[src/rtl/mem_arbiter.sv]
// Two-requester arbiter/sequencer for the single-port OTTER memory: data beats fetch,
// address/size/sign held through the registered BRAM read. `ARB_ROUND_ROBIN_EN` selects alternating priority.
module mem_arbiter #(
  parameter int BUS_WIDTH = 32
) (
  input  logic                 clk,
  input  logic                 rst_n,
  input  logic                 if_req,
  input  logic [BUS_WIDTH-1:0] if_addr,
  output logic                 if_gnt,
  output logic                 if_valid,
  output logic [BUS_WIDTH-1:0] if_rdata,
  output logic                 if_err,
  input  logic                 d_req,
  input  logic                 d_we,
  input  logic [BUS_WIDTH-1:0] d_addr,
  input  logic [BUS_WIDTH-1:0] d_wdata,
  input  logic [1:0]           d_size,
  input  logic                 d_sign,
  output logic                 d_gnt,
  output logic                 d_valid,
  output logic [BUS_WIDTH-1:0] d_rdata,
  output logic                 d_err,
  output logic                 mem_we,
  output logic [BUS_WIDTH-1:0] mem_addr,
  output logic [BUS_WIDTH-1:0] mem_data,
  output logic [1:0]           mem_size,
  output logic                 mem_sign,
  input  logic [BUS_WIDTH-1:0] mem_rdata,
  input  logic                 mem_error,
  output logic                 busy
);

  typedef enum logic [1:0] {
    IDLE   = 2'd0,
    ACCESS = 2'd1,
    RESP   = 2'd2
  } state_t;

  state_t state_q, state_d;
  logic   owner_d_q;   // 1 = data requester owns the in-flight access
  logic   lat_we_q;
  logic   d_win, if_win;

`ifdef ARB_ROUND_ROBIN_EN
  logic prio_d_q;      // 1 = data wins a tie

  always_ff @(posedge clk or negedge rst_n) begin
    if (!rst_n)      prio_d_q <= 1'b1;
    else if (d_gnt)  prio_d_q <= 1'b0;
    else if (if_gnt) prio_d_q <= 1'b1;
  end

  assign d_win  = d_req  & (~if_req | prio_d_q);
  assign if_win = if_req & (~d_req  | ~prio_d_q);
`else
  assign d_win  = d_req;
  assign if_win = if_req & ~d_req;
`endif

  // Handshake: a requester holds req (and payload) until gnt; gnt is high for one
  // IDLE cycle, and the response arrives later as a single-cycle valid strobe.
  assign d_gnt  = (state_q == IDLE) & d_win;
  assign if_gnt = (state_q == IDLE) & if_win;
  assign busy   = (state_q != IDLE);
  assign mem_we = lat_we_q & (state_q == ACCESS) & ~mem_error;

  always_ff @(posedge clk or negedge rst_n) begin
    if (!rst_n) state_q <= IDLE;
    else        state_q <= state_d;
  end

  always_comb begin
    state_d = state_q;
    case (state_q)
      IDLE:    if (d_gnt | if_gnt) state_d = ACCESS;
      ACCESS:  state_d = (lat_we_q | mem_error) ? IDLE : RESP;
      RESP:    state_d = IDLE;
      default: state_d = IDLE;
    endcase
  end

  always_ff @(posedge clk or negedge rst_n) begin
    if (!rst_n) begin
      owner_d_q <= 1'b0;
      lat_we_q  <= 1'b0;
      mem_addr  <= '0;
      mem_data  <= '0;
      mem_size  <= 2'b10;
      mem_sign  <= 1'b0;
      if_valid  <= 1'b0;
      if_rdata  <= '0;
      if_err    <= 1'b0;
      d_valid   <= 1'b0;
      d_rdata   <= '0;
      d_err     <= 1'b0;
    end else begin
      if_valid <= 1'b0;
      d_valid  <= 1'b0;
      case (state_q)
        IDLE: begin
          if (d_gnt) begin
            owner_d_q <= 1'b1;
            lat_we_q  <= d_we;
            mem_addr  <= d_addr;
            mem_data  <= d_wdata;
            mem_size  <= d_size;
            mem_sign  <= d_sign;
          end else if (if_gnt) begin
            owner_d_q <= 1'b0;
            lat_we_q  <= 1'b0;
            mem_addr  <= if_addr;
            mem_data  <= '0;
            mem_size  <= 2'b10;
            mem_sign  <= 1'b1;
          end
        end
        ACCESS: begin
          // Stores and faulting accesses finish here with no read data.
          if (lat_we_q | mem_error) begin
            if (owner_d_q) begin
              d_valid <= 1'b1;
              d_rdata <= '0;
              d_err   <= mem_error;
            end else begin
              if_valid <= 1'b1;
              if_rdata <= '0;
              if_err   <= mem_error;
            end
          end
        end
        RESP: begin
          if (owner_d_q) begin
            d_valid <= 1'b1;
            d_rdata <= mem_rdata;
            d_err   <= 1'b0;
          end else begin
            if_valid <= 1'b1;
            if_rdata <= mem_rdata;
            if_err   <= 1'b0;
          end
        end
        default: ;
      endcase
    end
  end

endmodule

[config.mk]
export PLATFORM = asap7
export DESIGN_NAME = mem_arbiter
export DESIGN_NICKNAME = d
export VERILOG_FILES = /design/src/rtl/mem_arbiter.sv
export SDC_FILE = /design/constraint.sdc
export NUM_CORES = 1
export LEC_CHECK = 0
export BUFFER_PORTS_ARGS = -buffer_cell BUFx2_ASAP7_75t_R
export CORE_UTILIZATION = 25
export CORNER = TC
export CTS_BUF_LIST = BUFx4_ASAP7_75t_R
export DETAILED_ROUTE_END_ITERATION = 16
export GPL_TIMING_DRIVEN = 0
export PLACE_DENSITY = 0.49
export SYNTH_ARGS = -nofsm -noshare
export SYNTH_HDL_FRONTEND = slang
export SYNTH_SLANG_ARGS = --single-unit
export TNS_END_PERCENT = 10
[constraint.sdc]
# times in ps, capacitances in fF
create_clock -name clk -period 636 [get_ports clk]
set_input_delay 95.4 -clock clk [delete_from_list [all_inputs] [get_ports clk]]
set_output_delay 95.4 -clock clk [all_outputs]
set_load 1 [all_outputs]
==> impl_metrics.ini, run 1 <==
[place]
numPlacedInstances = 1097
portBuffers = 274
hpwl_um = 2000
place.gp.congestion = 0.562

[logic_synthesis]
yosys.area.top_type_share_pct = 60.8
synth_top_area_cell = DFFASRHQNx1
yosysWarnings = 1
synthTopCellsByArea = DFFASRHQNx1, AO32x1, INVx1
synth_cell_types = 20
ys_seq_elements = 139
synth.avg_cell_area_um2 = 0.159
synth_cells = 546
syn_area_um2 = 86.7
ys_seq_area_share_pct = 60.8

[flow_run]
cap_violations = 0

[route]
drcViolationCount = 0
drt-total-wl_um = 2630
m4_length_um = 424
ant_nets = 0
m3_length_um = 1060
wl_per_cell_um = 2.33
dr.pass1.iters = 4
m2Wirelength_um = 1020
drtIter0Drc = 157
vias = 7288
viasPerCell = 6.46

[timing]
maxSlewViolCount = 0
worst_slew_pin_slew_ps = 90.3
fmax_mhz = 2440
rsz0062_at_grt = false
finalHoldViolations = 0
slew_headroom_pct = 71.8
skew_ps = 4.90
period_share_pct = 64.5
finalSetupViolations = 0
fin_tns_setup_ps = 0
fin_crit_ps = 410

[floorplan]
rows = 68
fp.dieArea_um2 = 425
chipHeight_um = 20.6
initial_core_util_pct = 25.4
ioPinCount = 276
die_x_um = 20.6
core_area_um2 = 341

[clock_network]
clkTransAtPathRegs_ps = 25
cts_setup_buffers = 0
clock_latency_ps = 76
clkSinkCount = 139
cts.path.max_buffers = 2
cts-root-buf = BUFx4
cts_hold_buf = 0
numCtsBuffers = 17
tritoncts = done
htree_levels = 4
cts_resized = 0

[worst_setup_path]
worst_setup_path_end_kind = output pin
cp-startpoint = state_q[0]$_DFFE_PN0P_
required_ps = 541
critPathBufInv = 3
cp_slowest_stage_delay_ps = 82
crit_top_cell = BUFx2
r2r_start = state_q[0]$_DFFE_PN0P_
cp.arrival_ps = 315
worstPathMaxFanout = 10
worstSetupPathType = reg2out
crit_chain = AND2x4 > BUFx2 > BUFx2 > AND3x1 > BUFx2
crit_slowest_cell = DFFASRHQNx1
cpLargestDelayFamily = buffers and inverters
start_kind = flip-flop

[finish]
fin_cells = 1129
n_antenna_cell = 0
seq_area_um2 = 52.7
area_growth_pct = 39.6
drive_gt1_share_pct = 42.9
nFillCells = 1774
fin_nets = 1117
multiInputGateArea_um2 = 24.1

[power]
clkPwrFrac_pct = 14.6
leakagePower_uw = 0.0773
switching_share_pct = 36.5
p_comb_share_pct = 47.6
seq_power_share_pct = 37.8
intPower_uw = 723
vdd_drop_max_v = 0.00192
pwr_density_cell_nw_per_um2 = 9400
switchingPower_uw = 415

[global_routing]
grt_pass1_wl_um = 3900
track_usage_pct = 7.44
grt-ovfl-total = 0
first_global_vias = 6816
grt_max_degree = 41

[run_status]
outcome = finished, final reports clean

[worst_hold_path]
hold_class = in2async
[Yosys cell counts]
library cell / instances
OR4x1: 1
BUFx4f: 1
AND2x4: 1
AND2x2: 34
AO211x2: 1
AO21x1: 39
OA22x2: 34
BUFx6f: 2
DFFASRHQNx1: 139
BUFx2: 33
NAND2x2: 1
NAND2x1: 2
BUFx3: 7
OAI21x1: 1
INVx1: 144
AND4x1: 3
INVx2: 3
AND3x1: 1
TIEHIx1: 1
AO32x1: 98
[worst reg2reg max path: stages (launching register included)]
cell,delay (ps)
DFFASRHQNx1,83
AND2x4,35
NAND2x2,24
INVx2,24
BUFx3,33
AO21x1,27
OA22x2,26
[final timing paths]
check / end / slack (ps) / cells past startpoint
max: if_gnt / 226 / 5
min: d_rdata[9]$_DFFE_PN0P_ / 26 / 1
max reg2reg: mem_addr[20]$_DFFE_PN0P_ / 380 / 6
min reg2reg: if_rdata[30]$_DFFE_PN0P_ / 67 / 2
max in group asynchronous: mem_size[1]$_DFFE_PN1P_ / 467 / 3
min in group clk: mem_data[11]$_DFFE_PN0P_ / 38 / 2
[cell type report]
class | count | area share [%]
plain buffers | 43 | 2.83
clock buffers | 18 | 1.52
repair buffers | 277 | 17.6
tie cells | 139 | 5.02
multi-input cells | 216 | 19.9
inverters | 147 | 5.35
flip-flops and latches | 139 | 43.5
clock inverters | 14 | 0.999
well taps | 136 | 3.28
[through the flow]
stage	hold WS [ps]	area, µm²	power [µW]	util (%)	setup WS (ps)
5_1_grt	18.8	121	1190	35.5	209
6_report	25.6	121	1140	35.5	226
3_3_place_gp	67.7	117	983	34.2	156
4_1_cts	20.9	121	1150	35.5	221
3_5_place_dp	68.0	118	986	34.6	307
2_1_floorplan	68.7	92.8	774	-	350
[state kept, by name, indices dropped and copies added (netlist names), 2 cells and up]
| name | cells |
|---|---|
| d_rdata | 32 |
| if_rdata | 32 |
| mem_addr | 32 |
| mem_data | 32 |
| mem_size | 2 |
| state_q | 2 |
[power groups by stage]
stage / clock, µW / sequential, µW / combinational [µW]
4_1_cts: 171 / 431 / 549
2_1_floorplan: 0 / 436 / 338
3_3_place_gp: 0 / 439 / 544
3_5_place_dp: 0 / 439 / 547
5_1_grt: 179 / 436 / 577
6_report: 166 / 431 / 541
[layer usage]
metal  track usage, %  up-vias  part of all wire [%]
M7                  0        -                     0
M6                  0        0                 0.038
M5               2.61        2                   4.3
M4               5.65      123                    16
M3               12.2      550                    40
M2               16.7     4013                    39
M1                  -     2600                     -
[cells by family after synthesis]
family,synth area share [%]
buf+inv,11.4
compound gates,23.2
flops,60.8
simple gates,4.54
other cells,0.0504
[layout by cell type (no fill, tap or decap), drive strengths merged]
master and instances:
BUF 338, INV 161, DFFASRHQN 139, TIEHI 139, AO32 98, AO21 39
AND2 35, OA22 34, AND4 3, NAND2 3, AND3 1, AO211 1
OR4 1, OAI21 1
Note: power is estimated with default switching activity, not from simulation.
==> run 2: changes to the inputs <==
- ABC_AREA: unset -> 1
- PLACE_DENSITY: 0.49 -> 0.5
- clock period: 636 -> 358 ps (I/O delays scaled with it)
==> impl_metrics.ini, run 2 <==
[route]
m3_length_um = 1220
dr.max_layer_used = M5
m4_length_um = 385
dr.pass1.iters = 4
m2Wirelength_um = 1100
drcViolationCount = 0
ant_nets = 0
wl_per_cell_um = 2.00
drt-total-wl_um = 2820
viasPerCell = 5.68
drtIter0Drc = 85
vias = 7999

[worst_setup_path]
required_ps = 304
start_kind = flip-flop
worstPathMaxFanout = 15
worstSetupPathType = reg2out
cp_slowest_stage_delay_ps = 75
crit_slowest_cell = DFFASRHQNx1
critPathBufInv = 2
worst_setup_path_end_kind = output pin
cp.arrival_ps = 279
crit_chain = NAND2x2 > NOR2x2 > BUFx4f > BUFx2
cpLargestDelayFamily = flip-flops

[logic_synthesis]
ys.flop_type = DFFASRHQNx1
ys_seq_area_share_pct = 52.8
synth_top_area_cell = DFFASRHQNx1
ys_seq_elements = 139
synth_most_common_cell = INVx1
syn_area_um2 = 99.8
async_reset_ff_share_pct = 100
synth_cell_types = 23
ys_top_cells_by_count = INVx1, DFFASRHQNx1, OAI21x1
synthTopCellsByArea = DFFASRHQNx1, OAI21x1, INVx1
synth_cells = 707
yosysWarnings = 1
synth.avg_cell_area_um2 = 0.141
yosys.area.top_type_share_pct = 52.8

[timing]
maxSlewViolCount = 0
finalSetupViolations = 0
fin_crit_ps = 333
skew_ps = 5.46
slew_headroom_pct = 72.6
rsz0062_at_grt = false
period_share_pct = 92.9
fin_tns_setup_ps = 0
finalHoldViolations = 0
fmax_mhz = 3010
worst_slew_pin_slew_ps = 87.7

[global_routing]
first_global_vias = 7726
grt_max_degree = 53
track_usage_pct = 7.20
grt-ovfl-total = 0
grt_pass1_wl_um = 4290

[clock_network]
numCtsBuffers = 17
clkTransAtPathRegs_ps = 25
clkSinkCount = 139
htree_levels = 4
tritoncts = done
cts-root-buf = BUFx4
clock_latency_ps = 78
cts.path.max_buffers = 2

[floorplan]
core_area_um2 = 393
ioPinCount = 276
chipHeight_um = 22.0
rows = 73
initial_core_util_pct = 25.4
die_x_um = 22.0
fp.dieArea_um2 = 483

[finish]
mostFrequentLayoutCells = BUFx2, INVx1, DFFASRHQNx1, TIEHIx1, OAI21x1
layout_commonest_cell = BUFx2
drive_gt1_share_pct = 39.7
nFillCells = 2038
final_area_um2 = 142
fin_cells = 1409
fin_nets = 1387
n_antenna_cell = 0
area_growth_pct = 42.4

[worst_hold_path]
hold_class = in2reg

[power]
finalPower_uw = 2180
pwr_density_cell_nw_per_um2 = 15300
vdd_drop_max_v = 0.00258
leakagePower_uw = 0.101

[place]
portBuffers = 275
hpwl_um = 2170
place.gp.congestion = 0.540
numPlacedInstances = 1269
postPlaceCellArea_um2 = 131

[run_status]
outcome = finished, final reports clean

[flow_run]
cap_violations = 0
run 2: stage by stage:
| step | utilization, % | hold WS [ps] | setup WS (ps) |
|---|---|---|---|
| finish | 36.2 | 8.89 | 25.3 |
| global route | 36.2 | 0.163 | 1.15 |
| CTS | 35.5 | 1.34 | 2.23 |
| detailed placement | 33.4 | 55.2 | 58.6 |
| global placement | 33.1 | 56.3 | -72.6 |
| floorplan | - | 27.0 | 99.0 |
run 2: logic make-up (layout without fill, tap and decap cells):
group	count (synthesis)	in the layout	share of synthesized area, %
compound gates	170	170	18.9
flops	139	139	52.8
other cells	1	139	0.0438
simple gates	180	180	16.1
buf+inv	217	635	12.1
run 2: path summary, 6_finish.rpt:
path,start,to,slack [ps],cells past startpoint
worst max register to register,state_q[1]$_DFFE_PN0P_,if_rdata[3]$_DFFE_PN0P_,68,7
max in group asynchronous,rst_n,mem_data[25]$_DFFE_PN0P_,207,6
min in group asynchronous,rst_n,if_rdata[1]$_DFFE_PN0P_,22,4
worst min-delay path,mem_rdata[31],if_rdata[31]$_DFFE_PN0P_,9,4
worst min register to register,d_rdata[5]$_DFFE_PN0P_,d_rdata[5]$_DFFE_PN0P_,55,1
worst max-delay path,state_q[0]$_DFFE_PN0P_,d_gnt,25,4
run 2: metal layers:
metal	track usage [%]	vias up
M7	0	-
M5	2.17	0
M1	-	3102
M2	15.4	4299
M6	0	0
M4	5.19	124
M3	12.9	474
run 2: repair_timing:
item | in CTS | in global routing
pin swaps | 1 | 0
setup buffers | 3 | 0
setup endpoints to repair | 1 | 1
hold endpoints to repair | 40 | 53
hold buffers | 68 | 38
cloned | 0 | 0
resized for setup | 1 | 0
run 2: layout make-up:
cell class / instances / area (µm²) / share of cell area [%]
multi-input cells: 350 / 35.0 / 24.6
plain buffers: 40 / 4.27 / 3.01
inverters: 176 / 7.76 / 5.46
clock inverters: 15 / 1.05 / 0.739
well taps: 146 / 4.26 / 3.00
clock buffers: 17 / 1.74 / 1.22
tie cells: 139 / 6.08 / 4.28
flip-flops and latches: 139 / 52.7 / 37.1
repair buffers: 387 / 29.3 / 20.6
run 2: worst reg2reg max path, delay by kind of cell, from the launching register on:
family,cells,stage delay (ps)
compound gates,2,54
buf+inv,3,86
simple gates,2,55
flops,1,75
run 2: power breakdown:
part	internal, µW	leakage [µW]	total [µW]	switching [µW]
combinational	506	0.0753	1110	608
clock	99.1	0.00310	279	180
sequential	688	0.0223	785	96.9
total	1290	0.101	2180	885
==> run 3: changes to the inputs <==
- ABC_AREA: 1 -> unset
- PLACE_DENSITY: 0.5 -> 0.51
==> impl_metrics.ini, run 3 (synthesis gave the netlist of run 1 again) <==
[route]
vias = 7473
drcViolationCount = 0
drt-total-wl_um = 2630
wl_per_cell_um = 2.20
viasPerCell = 6.24
drtIter0Drc = 159
dr.pass1.iters = 4
ant_nets = 0

[global_routing]
first_global_vias = 7111
grt_pass1_wl_um = 3970
grt_max_degree = 53
grt-ovfl-total = 0
grt.busiest_layer = M2
grtUsagem4_pct = 5.36
use_m3_pct = 12.6
grtUsagem2_pct = 16.9
track_usage_pct = 7.51

[place]
hpwl_um = 1990
numPlacedInstances = 1096
portBuffers = 274
place.gp.congestion = 0.558

[clock_network]
cts_resized = 0
clkSinkCount = 139
clock_latency_ps = 76
tritoncts = done
numCtsBuffers = 17
cts-root-buf = BUFx4
clkTransAtPathRegs_ps = 24
htree_levels = 4
cts.path.max_buffers = 2

[finish]
n_antenna_cell = 0
fin_nets = 1186
mostFrequentLayoutCells = BUFx2, INVx1, DFFASRHQNx1, TIEHIx1, AO32x1
fin_cells = 1198
drive_gt1_share_pct = 46.6
area_growth_pct = 44.8
layout_commonest_cell = BUFx2
nFillCells = 1766

[power]
finalPower_uw = 2020
clkPwrFrac_pct = 13.8
intPower_uw = 1290
pwr_density_cell_nw_per_um2 = 16100
p_comb_share_pct = 48.5
seq_power_share_pct = 37.8
switching_share_pct = 36.1
switchingPower_uw = 729
leakagePower_uw = 0.0811
vdd_drop_max_v = 0.00400

[worst_hold_path]
hold_class = in2async

[worst_setup_path]
reg2regPathDepth = 6
worstPathMaxFanout = 10
r2r_end = d_rdata[22]$_DFFE_PN0P_
r2r_start = state_q[1]$_DFFE_PN0P_
start_kind = flip-flop
crit_chain = AND2x4 > NAND2x2 > INVx2 > BUFx4f > BUFx2
required_ps = 304
cp_slowest_stage_delay_ps = 66
worstSetupPathType = reg2out
r2r_setup_slack_ps = 98
crit_slowest_cell = DFFASRHQNx1
cp.arrival_ps = 276
worst_setup_path_end_kind = output pin

[flow_run]
cap_violations = 0

[timing]
maxSlewViolCount = 0
fin_crit_ps = 330
rsz0062_at_grt = false
finalHoldViolations = 0
finalSetupViolations = 0
skew_ps = 5.01
fmax_mhz = 3030
slew_headroom_pct = 60.9
period_share_pct = 92.1
fin_tns_setup_ps = 0
worst_slew_pin_slew_ps = 125

[floorplan]
die_x_um = 20.6
rows = 68
fp.dieArea_um2 = 425
core_area_um2 = 341
initial_core_util_pct = 25.4
chipHeight_um = 20.6
ioPinCount = 276

[run_status]
outcome = finished, final reports clean
-- run 3: worst max path at each step --
| stage | from | endpoint | slack [ps] | cells after the start |
|---|---|---|---|---|
| 6_report | state_q[1]$_DFFE_PN0P_ | d_gnt | 28 | 5 |
| 5_1_grt | state_q[0]$_DFFE_PN0P_ | d_gnt | 12 | 5 |
| 4_1_cts | state_q[0]$_DFFE_PN0P_ | if_gnt | 9 | 5 |
| 3_5_place_dp | state_q[0]$_DFFE_PN0P_ | if_gnt | 76 | 5 |
| 3_3_place_gp | rst_n | mem_size[1]$_DFFE_PN1P_ | -73 | 1 |
| 2_1_floorplan | state_q[0]$_DFFE_PN0P_ | if_gnt | 114 | 4 |
-- run 3: layout make-up --
type                            count  area, µm²  area share, %
Sequential cell                   139       52.7           42.0
Timing Repair Buffer              347       26.1           20.8
Multi-Input combinational cell    216       24.1           19.2
Inverter                          147       6.47           5.16
Tie cell                          139       6.08           4.84
Tap cell                          136       3.97           3.16
Buffer                             42       3.35           2.67
Clock buffer                       18       1.84           1.46
Clock inverter                     14      0.991          0.790
-- run 3: per-layer routing --
layer  vias to the layer above  wire, µm
M2                        4064      1030
M4                         117       409
M5                           2       117
M6                           0         0
M3                         552      1080
M1                        2738         -
M7                           -         0
-- run 3: per-stage QoR --
| step | hold WS [ps] | cell area (µm²) | setup WS (ps) | util, % |
|---|---|---|---|---|
| after detailed placement | 68.1 | 118 | 76.1 | 34.5 |
| final | 4.27 | 126 | 28.4 | 36.8 |
| after global routing | 0.0877 | 126 | 11.9 | 36.8 |
| after global placement | 67.7 | 117 | -72.6 | 34.2 |
| after floorplan | 27.0 | 92.8 | 114 | - |
| after CTS | 3.28 | 126 | 9.41 | 36.8 |
-- run 3: power by group through the flow --
| stage | combinational [µW] | clock [µW] | sequential [µW] |
|---|---|---|---|
| 2_1_floorplan | 601 | 0 | 774 |
| 3_3_place_gp | 965 | 0 | 780 |
| 3_5_place_dp | 970 | 0 | 780 |
| 4_1_cts | 994 | 287 | 763 |
| 5_1_grt | 1040 | 301 | 772 |
| 6_report | 978 | 278 | 762 |
-- run 3: timing repair --
item | CTS | global route
setup buffers | 2 | 0
hold buffers | 69 | 0
hold endpoints to repair | 139 | 0
setup endpoints to repair | 1 | 1
-- run 3: worst max-delay path: cells and delay by family, from the launching register on --
kind	cells	cell delay, ps
AND/OR/NAND/NOR	2	52
flip-flops	1	66
buffers and inverters	3	76
